`src/rtl/cluster_rate_monitor.sv`:
```
// Windowed cluster-rate statistics for the clock4x domain: accumulates sum, peak,
// overflow-BX and empty-BX counts per window and hands each snapshot to slow control.
module cluster_rate_monitor #(
  parameter int CNT_W = 8,
  parameter int WIN_W = 16,
  parameter int SUM_W = 24,
  parameter int EVT_W = 16
) (
  input  logic             clock4x,
  input  logic             reset,
  input  logic             enable,
  input  logic [WIN_W-1:0] window_len,
  input  logic             sample_en,
  input  logic [CNT_W-1:0] cnt_in,
  input  logic             overflow_in,
  output logic             stats_valid,
  input  logic             stats_ack,
  output logic [SUM_W-1:0] stat_sum,
  output logic [CNT_W-1:0] stat_max,
  output logic [EVT_W-1:0] stat_ovf,
  output logic [EVT_W-1:0] stat_empty,
  output logic             stat_lost,
  output logic             running
);

  typedef enum logic {IDLE, RUN} state_t;

  state_t           state;
  logic [WIN_W-1:0] len;
  logic [WIN_W-1:0] sample_cnt;
  logic [SUM_W-1:0] acc_sum;
  logic [CNT_W-1:0] acc_max;
  logic [EVT_W-1:0] acc_ovf;
  logic [EVT_W-1:0] acc_empty;

  logic [SUM_W:0]   sum_ext;
  logic [SUM_W-1:0] nxt_sum;
  logic [CNT_W-1:0] nxt_max;
  logic [EVT_W-1:0] nxt_ovf;
  logic [EVT_W-1:0] nxt_empty;
  logic             win_close;

  // Running totals including the current sample, each clamped at all-ones.
  always_comb begin
    sum_ext   = {1'b0, acc_sum} + {{(SUM_W + 1 - CNT_W){1'b0}}, cnt_in};
    nxt_sum   = sum_ext[SUM_W] ? '1 : sum_ext[SUM_W-1:0];
    nxt_max   = (cnt_in > acc_max) ? cnt_in : acc_max;
    nxt_ovf   = (overflow_in && (acc_ovf != '1)) ? acc_ovf + EVT_W'(1) : acc_ovf;
    nxt_empty = ((cnt_in == '0) && (acc_empty != '1)) ? acc_empty + EVT_W'(1) : acc_empty;
    win_close = sample_en && (sample_cnt == len - WIN_W'(1));
  end

  assign running = (state == RUN);

  // NOTE: reset is synchronous, so it is only seen inside the clocked block;
  // every register, including the snapshot outputs, returns to zero on that edge.
  always_ff @(posedge clock4x) begin
    if (reset) begin
      state       <= IDLE;
      len         <= '0;
      sample_cnt  <= '0;
      acc_sum     <= '0;
      acc_max     <= '0;
      acc_ovf     <= '0;
      acc_empty   <= '0;
      stats_valid <= 1'b0;
      stat_sum    <= '0;
      stat_max    <= '0;
      stat_ovf    <= '0;
      stat_empty  <= '0;
      stat_lost   <= 1'b0;
    end else begin
      // A window close below overrides this and keeps stats_valid high.
      if (stats_valid && stats_ack) stats_valid <= 1'b0;

      case (state)
        IDLE: begin
          sample_cnt <= '0;
          acc_sum    <= '0;
          acc_max    <= '0;
          acc_ovf    <= '0;
          acc_empty  <= '0;
          if (enable) begin
            len       <= (window_len == '0) ? WIN_W'(1) : window_len;
            stat_lost <= 1'b0;
            state     <= RUN;
          end
        end
        RUN: begin
          if (!enable) begin
            state      <= IDLE;
            sample_cnt <= '0;
            acc_sum    <= '0;
            acc_max    <= '0;
            acc_ovf    <= '0;
            acc_empty  <= '0;
          end else if (sample_en) begin
            if (win_close) begin
              stat_sum    <= nxt_sum;
              stat_max    <= nxt_max;
              stat_ovf    <= nxt_ovf;
              stat_empty  <= nxt_empty;
              stats_valid <= 1'b1;
              if (stats_valid && !stats_ack) stat_lost <= 1'b1;
              // Restart with no dead time: the next sample opens the new window.
              sample_cnt  <= '0;
              acc_sum     <= '0;
              acc_max     <= '0;
              acc_ovf     <= '0;
              acc_empty   <= '0;
            end else begin
              sample_cnt <= sample_cnt + WIN_W'(1);
              acc_sum    <= nxt_sum;
              acc_max    <= nxt_max;
              acc_ovf    <= nxt_ovf;
              acc_empty  <= nxt_empty;
            end
          end
        end
        default: state <= IDLE;
      endcase
    end
  end

endmodule

```
`config.mk`:
```
export PLATFORM = asap7
export DESIGN_NAME = cluster_rate_monitor
export DESIGN_NICKNAME = d
export VERILOG_FILES = /design/src/rtl/cluster_rate_monitor.sv
export SDC_FILE = /design/constraint.sdc
export NUM_CORES = 1
export LEC_CHECK = 0
export ABC_AREA = 1
export BUFFER_PORTS_ARGS = -buffer_cell BUFx3_ASAP7_75t_R
export CORE_ASPECT_RATIO = 0.7
export CORE_MARGIN = 1
export CORE_UTILIZATION = 55
export CORNER = TC
export CTS_CLUSTER_DIAMETER = 15
export CTS_CLUSTER_SIZE = 10
export DETAILED_ROUTE_END_ITERATION = 10
export GPL_TIMING_DRIVEN = 0
export HOLD_SLACK_MARGIN = 3.0
export PLACE_DENSITY = 0.77
export REMOVE_ABC_BUFFERS = 1
export SKIP_CTS_REPAIR_TIMING = 1
export SLEW_MARGIN = 20
export SYNTH_ARGS = -nofsm -noshare
export SYNTH_HDL_FRONTEND = slang
export SYNTH_SLANG_ARGS = --single-unit
```
`constraint.sdc`:
```
# times in ps, capacitances in fF
create_clock -name clock4x -period 660 [get_ports clock4x]
set_input_delay 165 -clock clock4x [delete_from_list [all_inputs] [get_ports clock4x]]
set_output_delay 165 -clock clock4x [all_outputs]
set_load 0.5 [all_outputs]
```
Word-level counts from Yosys, hierarchy flattened
Index checks and enable logic that the tools add are counted.

Add/subtract/negate cells: 5. $lt $le $gt $ge: 1. Eq/ne operators: 9. Muxes and demuxes: 37. Bitwise gates (word level): 1. Reduce and logical (&&, ||, !) cells: 11.

Operators by type and width (number): 16-bit 2-to-1 mux (12); 24-bit 2-to-1 mux (4); 16-bit case mux with 2 select lines (3); 16-bit by 1-bit adder with 16-bit output (second input constant) (3); 24-bit case mux with 2 select lines (1); 8-bit 2-to-1 mux (4); 16-bit inequality test (second input constant) (2); 24-bit by 8-bit adder with 25-bit output (1); 16-bit == test (1); 16-bit logical NOT (1); 8-bit case mux with 2 select lines (1); 16-bit by 1-bit subtractor with 16-bit output (second input constant) (1); 1-bit 2-to-1 mux (11); 8-bit greater-than comparator (1); 8-bit logical NOT (1); 2-bit inequality test (second input constant) (3); 1-bit logical AND (5); 5-bit AND reduction (1); 2-bit by 1-bit inequality test with 1-bit output (second input constant) (2); 4-bit AND reduction (1); 3-bit inequality test (second input constant) (1); 1-bit case mux with 2 select lines (1); 2-bit AND reduction (1); 1-bit logical NOT (1); 1-bit NOT (1).

Flip-flop bits (word level): 163. Output and inout port bits: 67.

Longest topological paths before layout
Gate-level depths: netlist of run 1.

Word-level depth: 7. Mapped depth: 16. Depth with buffers taken out: 14.

Worst setup path before layout of run 1
No wires, ideal clock.

Path type: input -> register. Start point: in cnt_in[4]. End point: reg acc_sum[11]. Arrival: 481.5 ps. Required time: 651.9 ps. Setup slack: 170.4 ps. Stages on the path: 13. Buffers on the path: 2. Cell sequence: BUFx2 -> XNOR2x2 -> INVx1 -> NOR2x1 -> NAND2x1 -> NOR2x1 -> OAI21x1 -> AOI21x1 -> NAND3x1 -> INVx2 -> BUFx3 -> OAI21x1 -> AOI21x1.

Cells in the longest elaborated chain, start to end: 6.

RTL lines: start: declaration (line 14) `input logic [CNT_W-1:0] cnt_in,`; 24-bit by 8-bit adder with 25-bit output (line 45) `sum_ext = {1'b0, acc_sum} + {{(SUM_W + 1 - CNT_W){1'b0}}, cnt_in};`; 24-bit 2-to-1 mux (line 46) `nxt_sum = sum_ext[SUM_W] ? '1 : sum_ext[SUM_W-1:0];`; 24-bit 2-to-1 mux (line 98) `if (win_close) begin`; 24-bit 2-to-1 mux (line 97) `end else if (sample_en) begin`; 24-bit 2-to-1 mux (line 90) `if (!enable) begin`; 24-bit case mux with 2 select lines (line 76) `case (state)`; end signal: assignment (line 113) `acc_sum <= nxt_sum;`; end: declaration (line 31) `logic [SUM_W-1:0] acc_sum;`.

Every way passes these cells. The select of a mux whose other input is x is not followed. A chain may end at the register's enable or synchronous reset.

Worst setup path in the final report of run 1
Start point: in cnt_in[1]. End point: reg acc_sum[11].

The elaborated chain is that of the path after synthesis.

==> results of run 1 <==
## power breakdown
part	total [mW]	internal, mW	leakage, nW	switching (mW)
combinational	0.0725	0.0299	116	0.0425
clock	0.311	0.198	9.56	0.113
sequential	0.300	0.296	35.8	0.00396
## synth_stat cells, types with 3 or more instances
cell / number
DFFHQNx1: 163
XNOR2x2: 10
BUFx3: 9
NOR2x1: 199
NAND2x1: 168
XOR2x2: 63
AOI21x1: 78
AND2x2: 18
NAND2x2: 5
BUFx4f: 3
BUFx6f: 3
AO21x1: 16
BUFx2: 42
OR5x1: 3
OAI21x1: 99
NOR2x2: 11
AND5x1: 5
OR3x1: 28
OA211x2: 6
AND4x1: 9
OR4x1: 3
OA21x2: 27
NAND3x1: 25
AND3x1: 21
NOR3x1: 21
INVx1: 167
## cells by family (layout without fill, tap and decap cells)
logic type	Yosys count	after routing	share of synthesized area, %
adders and majority gates	3	3	0.312
DFF	163	163	31.8
AOI/OAI and AO/OA	233	233	17.8
xor gates and xnor gates	74	74	7.95
buffers and inverters	227	322	8.28
and+or+nand+nor	519	519	33.8
## worst paths after layout
path / start / endpoint / slack, ps
max: cnt_in[1] / acc_sum[11]$_SDFFE_PP0P_ / 133
min: acc_empty[13]$_SDFFE_PP0P_ / acc_empty[13]$_SDFFE_PP0P_ / 66
max reg2reg: len[1]$_SDFFE_PP0P_ / stat_ovf[9]$_SDFFE_PP0P_ / 137
min reg2reg: acc_empty[13]$_SDFFE_PP0P_ / acc_empty[13]$_SDFFE_PP0P_ / 66
## flip-flops by register name, summed over array words and instances (netlist names)
signal       flops
acc_empty       16
acc_max          8
acc_ovf         16
acc_sum         24
len             16
running          1
sample_cnt      16
stat_empty      16
stat_lost        1
stat_max         8
stat_ovf        16
stat_sum        24
stats_valid      1
## final cells by class
type                       instances  area, sq um
sequential                       163         47.5
clock inverter                     1        0.102
inverter                         168         7.44
timing repair buffer             123         13.6
multi-input combinational        829         89.5
fill                            1388         98.0
clock buffer                      30         6.28
tap                              100         2.92
## stage by stage
step	area, sq um	std cells
finish	167	1414
detailed placement	160	1381
global route	167	1414
global placement	156	1356
CTS	167	1412
floorplan	144	1160
## per-layer routing
metal  routed length [um]  track usage [%]
M2                   1150             24.0
M4                    239             3.10
M6                      0                0
M7                      0                0
M3                   1180             17.9
M5                     59             1.99
## worst max-delay path, delay by kind of cell
| kind | cells | cell delay, ps |
|---|---|---|
| compound gates | 6 | 143 |
| simple gates | 2 | 128 |
| buf+inv | 3 | 144 |
==> impl_results.md, run 1 <==
- Status: completed
- Min Clock Period, post-route: approximately 530 ps
- Cell taking the most area after synthesis: DFFHQNx1
- Crit-path max cell delay: 103 ps
- Fin. Hold Viols: 0
- Unrepaired setup endpoints after global routing: no
- Reg2Reg Depth: 16
- Commonest non-fill, non-tap cell in the layout: NOR2x1
- Rows: 50
- DRT Wirelength: around 2600 um
- Share of layout cells above drive strength 1: 23.0%
- Syn avg cell area: 0.123 sq um
- Startpoint Class: input port
- Hold path depth: 2
- First-pass GRT wire length: 4330 um
- Final setup viols: 0
- Initial Util: 56.3%
- Crit share post-route: 79.9%
- Worst setup path class: in -> reg
- Utilization after layout: 63.1%
- Skew-Pair Late Insertion Delay: ~87 ps
- HP Class: reg -> reg
- Yosys reg bits: 163
- Clock-pin slew on the worst setup and hold paths: roughly 16 ps
- Synth top area cells: DFFHQNx1 32%, NOR2x1 12%, NAND2x1 9.8%
- Die area: 343 sq um
- Overall routing resource usage: 9.63%
- Slew margin rel.: around a third
- Total Power: 683 uW
- DRT Pass-1 Iters: 4
- Die width: 21.7 um
- Layout Nets: ~1300
- Number of global-route vias before repair: roughly 9100
- Most used cell, CP: AOI21x1
- CP arrival: around 600 ps
- Slew @ Worst Pin: 212 ps
- GRT Residual Overflow: 0
- Async set or reset register ratio after synthesis: 0%
- Setup WS pre-CTS: 58.1 ps
- Crit end category: flip-flop
- DRT iter0 DRCs: 173
- Ant diodes: 0
- Fin Hold WS: roughly 66 ps
- Peak VDD IR: 2.08 mV
- Fmax: 1900 MHz
- Largest net degree at the start of global routing: 63
- Port Buffers: 96
- Area grow syn2layout: 12.0%
- Max cap viols: 0
- Slowest-stage cell, CP: NAND3x1
- Req. time, crit path: roughly 730 ps
- Ys Warns: 1
- HPWL Detailed: approximately 2000 um
- Cells after Synth: 1219
- Maximum clock path buffer count: 2
- Register area share after synthesis: a little under a third
- Final clock skew: approximately 7.3 ps
- Crit-path cells: BUFx3, INVx1, AOI22x1, AOI21x1, NOR2x1, OAI21x1, AOI21x1, NAND3x1, INVx2, OAI21x1, AOI21x1
- Core Area: approximately 270 sq um
- DRC: 0
- Clock root buffer: BUFx4
- PwrDens: ~4100 nW/um^2
- Area share of the largest cell type after synthesis: 31.8%
- Yosys cell types: 38
- RePlAce Congestion: 0.536
- Max FO, Critical Path: 16
- Final slew viol count: 0
- CTS H-Tree Depth: 4
- Vias after detailed routing: slightly below 10000
- Fin worst setup slack: 133 ps
- Dominant synthesized flop cell: DFFHQNx1
- Synthesized cell area: ~150 sq um
- CTS tree: built
- Setup TNS: 0 ps
- Die H: 15.8 um
- Clock Sink Count: 163
- Via density: 6.92
- Post-DRT Antenna Nets: 0
- I/O pin cnt: 97
- Leak Pwr: between 150 and 200 nW
- DR WL/cell: 1.86 um
- Commonest non-fill, non-tap cells in the layout: 199 x NOR2x1, 168 x NAND2x1, 165 x INVx1
- TritonCTS buffer count: 17
(Power assumes the default switching activity.)
==> run 2: changes to the inputs <==
- PLACE_DENSITY: 0.77 -> 0.8
- clock period: 660 -> 460 ps (I/O delays scaled with it)
==> impl_results.md, run 2 (synthesized netlist as in run 1, its figures left out) <==
- Status: completed
- Crit end category: flip-flop
- Ant diodes: 0
- Clk network pwr share: 40.5%
- Crit-path cells: BUFx3, INVx1, NAND2x1, NAND3x1, NOR3x1, NAND3x1, NOR3x1, NAND3x1, XOR2x2, NOR2x1
- Number of global-route vias before repair: just over 9000
- Skew-Pair Late Insertion Delay: 85 ps
- Share of layout cells above drive strength 1: 26.3%
- Unrepaired setup endpoints after global routing: no
- Port Buffers: between 90 and 100
- DR WL/cell: between 1.5 and 2 um
- Setup WS pre-CTS: -93.0 ps
- Startpoint Class: input port
- Fmax: 2220 MHz
- Via density: 6.87
- Rows: 50
- Min Clock Period, post-route: 450 ps
- Post-DRT Antenna Nets: 0
- Final setup viols: 0
- CP arrival: 515 ps
- Clock-pin slew on the worst setup and hold paths: 17 ps
- Vias after detailed routing: 10000
- Largest net degree at the start of global routing: 63
- Maximum clock path buffer count: 2
- Die area: approximately 340 sq um
- Commonest non-fill, non-tap cells in the layout: 198 x NOR2x1, 166 x NAND2x1, 165 x INVx1
- Worst hold start: window_len[2]
- DRC: 0
- Logic pwr share: 12.3%
- DRT Pass-1 Iters: 4
- PwrDens: 5330 nW/um^2
- Overall routing resource usage: 9.73%
- I/O pin cnt: 97
- Fillers: ~1400
- HPWL Detailed: 2020 um
- Die width: 21.7 um
- CTS tree: built
- GRT Residual Overflow: 0
- DRT iter0 DRCs: around 160
- Final slew viol count: 0
- Max FO, Critical Path: 22
- RePlAce Congestion: 0.546
- CP Launch Point: sample_en
- Die H: 15.8 um
- TritonCTS buffer count: 17
- Reg2reg start: len[0]$_SDFFE_PP0P_
- Largest regs: acc_sum (24), stat_sum (24)
- Switching fraction of total power: approximately 25%
- Sequential share of power: between 40% and 50%
- Total Power: 913 uW
- DRT Wirelength: between 2000 and 3000 um
- Worst setup path class: in -> reg
- Post-DP Area: roughly 160 sq um
- Peak VDD IR: between 2 and 2.5 mV
- Crit share post-route: 97.9%
- Slew margin rel.: 33.2%
- Fin worst setup slack: about 9.6 ps
- Max cap viols: 0
- Cell internal pwr: 687 uW
- Area grow syn2layout: 14.7%
- Layout Nets: around 1400
- Most used cell, CP: NAND3x1
- Slowest-stage cell, CP: NAND2x1
- Clock root buffer: BUFx4
- CTS H-Tree Depth: 4
- First-pass GRT wire length: roughly 4400 um
- Final non-filler cell area: between 150 and 200 sq um
- Net Sw Power: 225 uW
- Fin. Hold Viols: 0
- Fin Hold WS: about 50 ps
- Final clock skew: 5.90 ps
- Initial Util: 56.3%
- Req. time, crit path: around 530 ps
- Leak Pwr: between 150 and 200 nW
- Commonest non-fill, non-tap cell in the layout: NOR2x1
- Clock Sink Count: 163
- HP Class: in -> reg
- Core Area: 265 sq um
- Slew @ Worst Pin: 214 ps
- Crit-path max cell delay: 54 ps
-- run 2: cell count changes in the layout (fill, tap and decap cells not counted), sizes merged --
cell  before  now
BUF      153  200
INV      169  170
-- run 2: routing by layer --
| metal | wire length (um) | part of all wire, % | vias to the layer above | global-route usage [%] |
|---|---|---|---|---|
| M1 | - | - | 4092 | - |
| M2 | 1220 | 44 | 5459 | 24.6 |
| M3 | 1260 | 46 | 419 | 18.3 |
| M4 | 200 | 7.3 | 68 | 2.65 |
| M5 | 65 | 2.4 | 0 | 1.96 |
| M6 | 0 | 0 | 0 | 0 |
| M7 | 0 | 0 | - | 0 |
-- run 2: final cells by class --
| cell class | count | area (sq um) | area share, % |
|---|---|---|---|
| Multi-Input combinational cell | 829 | 89.9 | 52.5 |
| Clock buffer | 26 | 4.83 | 2.82 |
| Timing Repair Buffer | 174 | 18.6 | 10.8 |
| Sequential cell | 163 | 47.6 | 27.8 |
| Inverter | 168 | 7.44 | 4.34 |
| Clock inverter | 2 | 0.146 | 0.0851 |
| Tap cell | 100 | 2.92 | 1.70 |
-- run 2: worst paths after layout --
| check | to | slack [ps] | cells past startpoint |
|---|---|---|---|
| hold / removal | len[2]$_SDFFE_PP0P_ | 50 | 2 |
| hold reg to reg | stat_ovf[11]$_SDFFE_PP0P_ | 67 | 3 |
| setup reg to reg | stat_sum[11]$_SDFFE_PP0P_ | 13 | 16 |
| setup / recovery | sample_cnt[12]$_SDFFE_PP0P_ | 10 | 10 |
-- run 2: worst max-delay path, delay by kind of cell --
kind / cells / cell delay, ps
buffers and inverters: 2 / 63
AND/OR/NAND/NOR: 7 / 280
XOR/XNOR: 1 / 35
-- run 2: metrics by stage --
stage          std cells  TNS [ps]  util [%]
2_1_floorplan       1160    -25399         -
3_3_place_gp        1356    -57411      58.7
3_5_place_dp        1382     -3798      60.5
4_1_cts             1410     -2610      62.4
5_1_grt             1462         0      64.6
6_report            1462         0      64.6
-- run 2: power groups by stage --
stage / sequential [mW] / combinational, mW / clock [mW]
after floorplan: 0.444 / 0.0795 / 0
after global placement: 0.445 / 0.101 / 0
after global routing: 0.430 / 0.118 / 0.385
after detailed placement: 0.445 / 0.103 / 0
after CTS: 0.431 / 0.103 / 0.373
final: 0.431 / 0.113 / 0.369
